## config.mk

```make
export PLATFORM = asap7
export DESIGN_NAME = serial_add_ctrl
export DESIGN_NICKNAME = d
export VERILOG_FILES = /design/src/rtl/serial_add_pkg.sv /design/src/rtl/half_adder.sv /design/src/rtl/serial_add_slice.sv /design/src/rtl/serial_add_ctrl.sv
export SDC_FILE = /design/constraint.sdc
export NUM_CORES = 1
export LEC_CHECK = 0
export BUFFER_PORTS_ARGS = -buffer_cell BUFx2_ASAP7_75t_R
export CORE_MARGIN = 1.2
export CORE_UTILIZATION = 55
export CORNER = TC
export CTS_CLUSTER_DIAMETER = 40
export DETAILED_ROUTE_END_ITERATION = 8
export PLACE_DENSITY = 0.76
export SETUP_SLACK_MARGIN = 20.0
export SLEW_MARGIN = 30
export SYNTH_ARGS = -nofsm -noshare
export SYNTH_HDL_FRONTEND = slang
export SYNTH_SLANG_ARGS = --single-unit
```

## constraint.sdc

```tcl
# times in ps, capacitances in fF
create_clock -name clk_i -period 450 [get_ports clk_i]
set_clock_uncertainty 15 [all_clocks]
set_input_delay 22.5 -clock clk_i [delete_from_list [all_inputs] [get_ports clk_i]]
set_output_delay 22.5 -clock clk_i [all_outputs]
set_load 3 [all_outputs]
```

## src/rtl/serial_add_pkg.sv

```systemverilog
// serial_add_pkg: shared FSM state type and default operand width for the serial adder
package serial_add_pkg;
   typedef enum logic [1:0] {IDLE, SHIFT, DONE} state_t;
   localparam int SA_WIDTH_DEF = 8;
endpackage

```

## src/rtl/half_adder.sv

```systemverilog
// half_adder: one-bit half adder (sum = a ^ b, carry = a & b)
module half_adder (
   input  logic a_i,
   input  logic b_i,
   output logic s_o,
   output logic c_o
);
   assign s_o = a_i ^ b_i;
   assign c_o = a_i & b_i;
endmodule

```

## src/rtl/serial_add_slice.sv

```systemverilog
// serial_add_slice: combinational one-bit full-add slice from two half adders and an OR
module serial_add_slice (
   input  logic a_i,
   input  logic b_i,
   input  logic c_i,
   output logic s_o,
   output logic c_o
);
   logic s1, c1, c2;
   half_adder u_ha0 (.a_i(a_i), .b_i(b_i), .s_o(s1), .c_o(c1));
   half_adder u_ha1 (.a_i(s1), .b_i(c_i), .s_o(s_o), .c_o(c2));
   assign c_o = c1 | c2;
endmodule

```

## src/rtl/serial_add_ctrl.sv

```systemverilog
// serial_add_ctrl: bit-serial WIDTH-bit adder, LSB first, start/ready/done handshake; OVF port with SERIAL_ADD_OVF_EN
module serial_add_ctrl
   import serial_add_pkg::*;
#(
   parameter int WIDTH = SA_WIDTH_DEF
) (
   input  logic             clk_i,
   input  logic             rst_i,
   input  logic             start_i,
   input  logic [WIDTH-1:0] a_i,
   input  logic [WIDTH-1:0] b_i,
   output logic             ready_o,
   output logic             busy_o,
   output logic             done_o,
   output logic [WIDTH-1:0] sum_o,
   output logic             cout_o
`ifdef SERIAL_ADD_OVF_EN
   ,
   output logic             ovf_o
`endif
);
   localparam int CW = $clog2(WIDTH);
   state_t           state_q;
   logic [WIDTH-1:0] a_q, b_q, sum_q;
   logic [CW-1:0]    cnt_q;
   logic             carry_q, cout_q, ready_q, busy_q, done_q;
   logic             sum_d, carry_d, last;
   assign last = cnt_q == CW'(WIDTH - 1);
   serial_add_slice u_slice (
      .a_i(a_q[0]), .b_i(b_q[0]), .c_i(carry_q), .s_o(sum_d), .c_o(carry_d)
   );
   // FSM, operand/sum shift registers, counter and carry flop with registered handshake outputs
   always_ff @(posedge clk_i or posedge rst_i) begin
      if (rst_i) begin
         state_q <= IDLE;
         a_q     <= '0;
         b_q     <= '0;
         sum_q   <= '0;
         cnt_q   <= '0;
         carry_q <= 1'b0;
         cout_q  <= 1'b0;
         ready_q <= 1'b1;
         busy_q  <= 1'b0;
         done_q  <= 1'b0;
      end else begin
         unique case (state_q)
            IDLE: if (start_i) begin
               state_q <= SHIFT;
               a_q     <= a_i;
               b_q     <= b_i;
               sum_q   <= '0;
               cnt_q   <= '0;
               carry_q <= 1'b0;
               ready_q <= 1'b0;
               busy_q  <= 1'b1;
            end
            SHIFT: begin
               sum_q   <= {sum_d, sum_q[WIDTH-1:1]};
               carry_q <= carry_d;
               a_q     <= a_q >> 1;
               b_q     <= b_q >> 1;
               cnt_q   <= last ? '0 : cnt_q + 1'b1;
               if (last) begin
                  state_q <= DONE;
                  cout_q  <= carry_d;
                  busy_q  <= 1'b0;
                  done_q  <= 1'b1;
               end
            end
            default: begin
               state_q <= IDLE;
               done_q  <= 1'b0;
               ready_q <= 1'b1;
            end
         endcase
      end
   end
   assign ready_o = ready_q;
   assign busy_o  = busy_q;
   assign done_o  = done_q;
   assign sum_o   = sum_q;
   assign cout_o  = cout_q;
`ifdef SERIAL_ADD_OVF_EN
   logic ovf_q;
   // signed overflow = carry into MSB xor carry out of MSB, taken on the final bit
   always_ff @(posedge clk_i or posedge rst_i) begin
      if (rst_i) ovf_q <= 1'b0;
      else if (state_q == IDLE && start_i) ovf_q <= 1'b0;
      else if (state_q == SHIFT && last) ovf_q <= carry_q ^ carry_d;
   end
   assign ovf_o = ovf_q;
`endif
endmodule

```

* Word level (Yosys, flattened, before mapping)
Index checks and enable logic that the tools add are counted.
** Word-level totals
- Bits of input ports :: 19
- Register bits after elaboration :: 34
- Output and inout bits :: 12
** Operators by class
- Reductions and logical operators :: 8
- Add/sub/neg operators :: 1
- Eq/ne operators :: 4
- Multiplexer cells :: 20
- Bitwise operators :: 7
** Operators with widths (count)
- 8-bit one-hot mux with 2 select lines :: 3
- 8-bit two-way mux :: 3
- 2-bit AND reduction :: 5
- 1-bit one-hot mux with 2 select lines :: 4
- 3-bit two-way mux :: 2
- 3-bit one-hot mux with 2 select lines :: 1
- 1-bit two-way mux :: 4
- 2-bit two-way mux :: 2
- 2-bit != test (second input constant) :: 2
- 2-bit one-hot mux with 2 select lines :: 1
- 3-bit by 1-bit adder with 3-bit output (second input constant) :: 1
- 3-bit == test (second input constant) :: 1
- 3-bit AND reduction :: 1
- 1-bit bitwise AND :: 2
- 2-bit by 1-bit == test with 1-bit output (second input constant) :: 1
- 2-bit logical NOT :: 1
- 1-bit inverter :: 2
- 2-bit nonzero test :: 1
- 1-bit XOR :: 2
- 1-bit OR :: 1

* Depth between registers and ports, before layout
Gate-level depths: netlist of the first run.
- Depth after elaboration :: 4
- Depth in mapped cells :: 7

* Hierarchy
From an unflattened synthesis of the first run, not the netlist that was laid out.
** Second synthesis, totals
- Cell total of the unflattened synthesis :: 163
- Area total of the unflattened synthesis :: 24.451 sq um
** Modules (own cells, without submodules)
- serial_add_ctrl :: instances 1, sequential area each 12.889 sq um, cells each 158, area each 23.751 sq um
- half_adder :: instances 2, sequential area each 0.000 sq um, cells each 2, area each 0.262 sq um
- serial_add_slice :: instances 1, sequential area each 0.000 sq um, cells each 1, area each 0.175 sq um

* Worst setup path after synthesis of the first run
Ideal clock, no wire load.
- Path kind :: register to register
- Start point :: reg state_q[0]
- End point :: reg a_q[0]
- Required time :: 410.9 ps
- Arrival time :: 189.5 ps
- Stages on the path, launching flop included :: 7
- Slack :: 221.4 ps
- Path buffers :: 2
- Clock period less this slack :: 228.6 ps
- Library setup time :: 24.1 ps
- Cells stage by stage :: DFFASRHQNx1 -> BUFx6f -> INVx5 -> OA21x2 -> BUFx6f -> OA211x2 -> AOI21x1
** On the way
- Cells in the longest elaborated chain, start to end :: 3
** Ends and longest elaborated chain
- start, declared :: line serial_add_ctrl.sv:23 : state_t state_q;
- start signal, assigned :: line serial_add_ctrl.sv:35 : state_q <= IDLE;
- start signal, assigned :: line serial_add_ctrl.sv:48 : state_q <= SHIFT;
- start signal, assigned :: line serial_add_ctrl.sv:64 : state_q <= DONE;
- 2-bit by 1-bit == test with 1-bit output or 2-bit logical NOT (tied branches) :: line serial_add_ctrl.sv:46 : unique case (state_q)
- 2-bit nonzero test (no line) or 2-bit != test (tied branches)
- 2-bit AND reduction (no line)
- end signal, assigned :: line serial_add_ctrl.sv:49 : a_q <= a_i;
- end signal, assigned :: line serial_add_ctrl.sv:60 : a_q <= a_q >> 1;
- end, declared :: line serial_add_ctrl.sv:24 : logic [WIDTH-1:0] a_q, b_q, sum_q;
Parallel ways exist; a longest one is shown, timed or not.
A chain may end at the register's enable or synchronous reset.

* Final worst setup path of the first run
- Start point :: reg state_q[0]
- End point :: reg a_q[7]
The elaborated chain is that of the path after synthesis.

==> results.py, run 1 <==
metrics = {
    "synthesis": {
        "avgSynthCellArea_um2": 0.154,
        "syn_area_um2": 24.3,
        "yosys-top-cells-count": "DFFASRHQNx1, INVx1, AOI21x1",
        "yosys.area_share.simple_pct": 9.00,
        "ys_seq_area_share_pct": 53.0,
        "synth_comb_area_leader": "compound AO/OA/AOI/OAI gates",
        "synthTopCellsByArea": "DFFASRHQNx1, AOI21x1, OA211x2, INVx1, OR3x1",
        "synthFlopType": "DFFASRHQNx1",
        "synthAdderAreaFrac_pct": 0.840,
        "yosys_warnings": 1,
        "synth_compound_area_share_pct": 24.7,
        "synth_cell_types": 25,
        "synth_top_area_share_pct": 53.0,
        "synth_top_cell_by_area": "DFFASRHQNx1",
        "async_reset_ff_share_pct": 100,
        "synth-xor-area-share_pct": 0,
        "synth_cells": 158,
        "ys_seq_elements": 34,
    },
    "cts": {
        "cts.path.max_buffers": 2,
        "postCtsSetupBuffers": 0,
        "cts-root-buf": "BUFx2",
        "cts_made_buffers": 5,
        "clk_pin_slew_ps": 28,
        "clock_sinks": 34,
        "clk_latency_ps": 49,
        "htreeDepth": 2,
        "tritoncts": "done",
    },
    "place": {
        "placed_area_um2": 28.3,
        "io_buffers": 30,
        "dpl.hpwl_um": 323,
        "place_congestion": 0.503,
    },
    "critical_path": {
        "timing.critical_path.buf_inv": 2,
        "cp.required_ps": 468,
        "endpoint_kind": "flip-flop",
        "crit_chain": "INVx5 > OAI21x1 > BUFx3 > AO22x2",
        "path_class": "flip-flop to flip-flop",
        "crit_path_max_fanout": 18,
        "worst_path_max_delay_cell": "DFFASRHQNx1",
        "slowest_delay_ps": 122,
        "startpoint_type": "flip-flop",
        "crit_family": "flip-flops",
        "cp.arrival_ps": 361,
    },
    "run_status": {
        "status": "finished clean",
    },
    "min_path": {
        "min_path_type": "input port to asynchronous set/reset pin",
    },
    "floorplanning": {
        "die-area_um2": 81.8,
        "num_rows": 24,
        "pin_count": 31,
        "core_um2": 42.7,
        "die_h_um": 9.05,
        "dieWidth_um": 9.05,
        "initial_core_util_pct": 56.9,
    },
    "pwr": {
        "seq_power_share_pct": 39.2,
        "irDropWorstVdd_mv": 2.79,
        "intPower_uw": 282,
        "power.share.clock_pct": 9.0,
        "p_per_area_nw_per_um2": 15400,
        "p_sw_share_pct": 39.8,
        "p_comb_share_pct": 51.7,
        "p_total_uw": 468,
        "p_leak_nw": 18.0,
        "p_sw_uw": 186,
    },
    "detailed_routing": {
        "viasPerCell": 6.10,
        "drt-total-wl_um": 447,
        "ant_nets": 0,
        "drt_iter0_markers": 39,
        "vias": 1768,
        "first_pass_iters": 3,
        "routedWlPerCell_um": 1.54,
        "route.detailed.drc": 0,
    },
    "finish": {
        "final_area_um2": 30.3,
        "final_core_util_pct": 71.0,
        "drive_above_1_share_pct": 36.8,
        "area_delta_synth_final_pct": 24.8,
        "final_nets": 262,
        "n_antenna_cell": 0,
    },
    "global_routing": {
        "grt_overflow": 0,
        "grt_pass1_wl_um": 736,
        "grt_max_degree": 19,
        "grtUsageTotal_pct": 7.19,
        "first_global_vias": 1712,
    },
    "sta": {
        "rsz0062_at_grt": "false",
        "slew_headroom_pct": 54.7,
        "slew_violations": 0,
        "finalCritPeriodShare_pct": 76.2,
        "finalHoldViolCount": 0,
        "period_needed_ps": 343,
        "finalSetupViolations": 0,
        "setup_tns_ps": 0,
        "timing.hold.ws_ps": 1.86,
        "max_freq_ghz": 2.92,
        "tightestPinTransition_ps": 145,
    },
    "run": {
        "maxCapViolCount": 0,
    },
}
-- stage by stage --
step / worst slack, ps / instances
global route: 96.9 / 290
global placement: 128 / 262
floorplan: 221 / 191
finish: 107 / 290
detailed placement: 118 / 262
CTS: 111 / 290
-- layout by cell type, fill, tap and decap left out --
| master | instances |
|---|---|
| AND2x2 | 1 |
| AND2x4 | 1 |
| OA211x2 | 14 |
| DFFASRHQNx1 | 34 |
| OAI22x1 | 2 |
| INVx4 | 1 |
| BUFx2 | 58 |
| OAI21x1 | 3 |
| NAND2x1 | 3 |
| AO22x2 | 2 |
| INVx5 | 1 |
| BUFx3 | 3 |
| OR2x2 | 2 |
| OR3x1 | 14 |
| INVx1 | 34 |
| TIEHIx1 | 34 |
| AND3x1 | 2 |
| AO32x1 | 7 |
| OR4x2 | 1 |
| AO21x1 | 4 |
| OA21x2 | 5 |
| AOI21x1 | 15 |
| FAx1 | 1 |
-- state kept, by name (all words and copies together), names as in the netlist --
signal / count
a_q: 8
b_q: 8
busy_o: 1
carry_q: 1
cnt_q: 3
cout_o: 1
done_o: 1
ready_o: 1
state_q: 2
sum_o: 8
-- timing repair --
| item | 4_1_cts | 5_1_grt |
|---|---|---|
| resized for setup | 0 | 0 |
| endpoints found under the setup margin | 0 | 0 |
| hold buffers | 21 | 0 |
| hold endpoints to repair | 33 | 0 |
-- layer usage --
metal / up-vias / GRT usage (%) / wire length (µm)
M1: 659 / - / -
M2: 978 / 14.7 / 155
M3: 104 / 15.0 / 227
M4: 27 / 2.80 / 44
M5: 0 / 2.48 / 20
M6: 0 / 0 / 0
M7: - / 0 / 0
-- final timing paths --
kind                            start  slack [ps]       end  cells past startpoint
hold / removal                  rst_i           2  sum_o[0]                      3
max in group asynchronous       rst_i         298   ready_o                      4
hold reg to reg                b_q[6]          41    b_q[6]                      1
min in group clk_i             b_i[7]           7    b_q[7]                      4
setup / recovery           state_q[0]         107    a_q[7]                      4
setup reg to reg           state_q[0]         107    a_q[7]                      4
-- worst reg2reg max path, stage by stage, from the launching register on --
cell	delay, ps
DFFASRHQNx1	122
INVx5	32
OAI21x1	73
BUFx3	54
AO22x2	32
-- cell type report --
cell class | instances | area, µm²
Fill cell | 236 | 12.4
Multi-Input combinational cell | 77 | 8.38
Tie cell | 34 | 1.49
Clock buffer | 7 | 0.510
Tap cell | 48 | 1.40
Sequential cell | 34 | 12.9
Timing Repair Buffer | 54 | 3.98
Inverter | 36 | 1.68
-- power groups by stage --
stage	combinational (mW)	clock, mW	sequential, mW
finish	0.242	0.0422	0.184
global route	0.254	0.0459	0.187
floorplan	0.227	0	0.177
global placement	0.234	0	0.185
detailed placement	0.238	0	0.187
CTS	0.242	0.0439	0.184
-- logic make-up after synthesis --
logic type / count (synthesis)
AND/OR/NAND/NOR: 24
adder cells (fa/ha/maj): 1
AO/OA/AOI/OAI: 52
flip-flops: 34
buffers and inverters: 46
other: 1
No activity file was read; power rests on OpenSTA's default activity.
==> inputs of run 2 (changes only) <==
==> constraint.sdc (replaced) <==
# times in ps, capacitances in fF
create_clock -name clk_i -period 340 [get_ports clk_i]
set_clock_uncertainty 15 [all_clocks]
set_input_delay 17 -clock clk_i [delete_from_list [all_inputs] [get_ports clk_i]]
set_output_delay 17 -clock clk_i [all_outputs]
set_load 3 [all_outputs]
==> run 2 against run 1 <==
  * Total power grew 39%
  * Largest cell class unchanged
  * Combinational power grew 37%
  * Global-route usage up 0.61 points
  * Critical path depth did not move
  * Sequential power grew 29%
  * Clock-buffer cell count is 1 higher
  * First-iteration DRC count fell by 28%
  * Critical path type unchanged
  * Die area did not move
==> results.py, run 2 (synthesis results as in run 1) <==
metrics = {
    "run_status": {
        "status": "finished clean",
    },
    "place": {
        "dpl.hpwl_um": 327,
        "place_congestion": 0.522,
        "placed_area_um2": 28.4,
        "io_buffers": 30,
        "dp_slack_ps": 85.9,
    },
    "global_routing": {
        "grtUsageTotal_pct": 7.80,
        "m4_usage_pct": 2.64,
        "grt_pass1_wl_um": 785,
        "grt_max_degree": 20,
        "use_m3_pct": 16.1,
        "m2_usage_pct": 15.9,
        "grt_overflow": 0,
        "busiest_layer": "M3",
        "first_global_vias": 1722,
    },
    "cts": {
        "clk_pin_slew_ps": 31,
        "postCtsSetupBuffers": 0,
        "clk_latency_ps": 52,
        "cts_hold_buf": 24,
        "tritoncts": "done",
        "ctsResizeCount": 0,
        "clock_sinks": 34,
        "cts-root-buf": "BUFx2",
        "cts_made_buffers": 5,
        "htreeDepth": 2,
        "cts.path.max_buffers": 2,
    },
    "floorplanning": {
        "pin_count": 31,
        "core_um2": 42.7,
        "initial_core_util_pct": 56.9,
        "die-area_um2": 81.8,
        "dieWidth_um": 9.05,
        "die_h_um": 9.05,
        "num_rows": 24,
    },
    "pwr": {
        "p_total_uw": 648,
        "irDropWorstVdd_mv": 4.24,
        "p_per_area_nw_per_um2": 20600,
        "p_leak_nw": 19.4,
    },
    "detailed_routing": {
        "wl_m2_um": 159,
        "route.detailed.drc": 0,
        "viasPerCell": 6.06,
        "routedWlPerCell_um": 1.57,
        "vias": 1831,
        "drt_iter0_markers": 28,
        "m4_length_um": 44,
        "wl_m3_um": 248,
        "first_pass_iters": 4,
        "drt-total-wl_um": 473,
        "ant_nets": 0,
    },
    "critical_path": {
        "crit_family": "compound AO/OA/AOI/OAI gates",
        "cp_num_cells": 4,
        "crit_chain": "INVx5 > OAI21x1 > AO22x2 > BUFx2",
        "slowest_delay_ps": 77,
        "endpoint_kind": "flip-flop",
        "path_class": "flip-flop to flip-flop",
        "startpoint_type": "flip-flop",
        "cp.required_ps": 360,
        "cp.arrival_ps": 289,
        "timing.critical_path.buf_inv": 2,
        "crit_path_max_fanout": 19,
        "ff2ff_path_depth": 4,
        "worst_path_max_delay_cell": "DFFASRHQNx1",
    },
    "sta": {
        "finalCritPeriodShare_pct": 79.2,
        "setup_ws_ps": 70.6,
        "period_needed_ps": 269,
        "rsz0062_at_grt": "false",
        "slew_headroom_pct": 53.6,
        "slew_violations": 0,
        "finalSetupViolations": 0,
        "finalHoldViolCount": 0,
        "setup_tns_ps": 0,
        "tightestPinTransition_ps": 148,
        "max_freq_ghz": 3.71,
    },
    "finish": {
        "area_delta_synth_final_pct": 29.4,
        "final_area_um2": 31.4,
        "drive_above_1_share_pct": 39.8,
        "final_nets": 273,
        "n_antenna_cell": 0,
        "nFillCells": 219,
        "final_cell_mix": "BUFx2, INVx1, DFFASRHQNx1, TIEHIx1, AOI21x1",
        "mostFrequentLayoutCell": "BUFx2",
    },
    "min_path": {
        "holdPathStages": 5,
        "min_path_type": "input port to flip-flop",
    },
    "run": {
        "maxCapViolCount": 0,
    },
}
==> run 2: stage by stage <==
step	util, %	hold WS, ps	cells
3_5_place_dp	66.5	26.4	263
5_1_grt	73.7	0.129	302
4_1_cts	72.5	0.484	295
2_1_floorplan	-	8.38	191
6_report	73.7	3.56	302
3_3_place_gp	66.5	26.1	263
==> run 2: path summary, 6_finish.rpt <==
kind                             to  slack, ps       start
max                          b_q[7]         71  state_q[0]
min                          b_q[5]          4      b_i[5]
max reg2reg                  b_q[7]         71  state_q[0]
min reg2reg                  a_q[4]         40      a_q[4]
max in group asynchronous    b_q[7]        198       rst_i
min in group asynchronous  sum_o[0]         15       rst_i
==> run 2: layer usage <==
layer / vias up / share of wire, %
M7: - / 0
M6: 0 / 0
M5: 0 / 4.2
M4: 27 / 9.3
M3: 125 / 52
M2: 997 / 34
M1: 682 / -
==> run 2: area by class of cell <==
cell class	count	area (µm²)	area share (%)
multi-input cells	77	8.38	26.7
inverters	36	1.68	5.33
tie cells	34	1.49	4.73
repair buffers	65	4.80	15.3
flip-flops and latches	34	12.9	41.0
clock buffers	8	0.816	2.60
well taps	48	1.40	4.45
==> run 2: power breakdown <==
part	internal, mW	leakage (nW)	switching (mW)
clock	0.0398	0.955	0.0381
combinational	0.158	12.6	0.174
sequential	0.197	5.81	0.0406
total	0.395	19.4	0.253
==> run 2: worst reg2reg max path, stage delays in order, from the launching register on <==
cell	delay, ps
DFFASRHQNx1	77
INVx5	19
OAI21x1	71
AO22x2	52
BUFx2	19
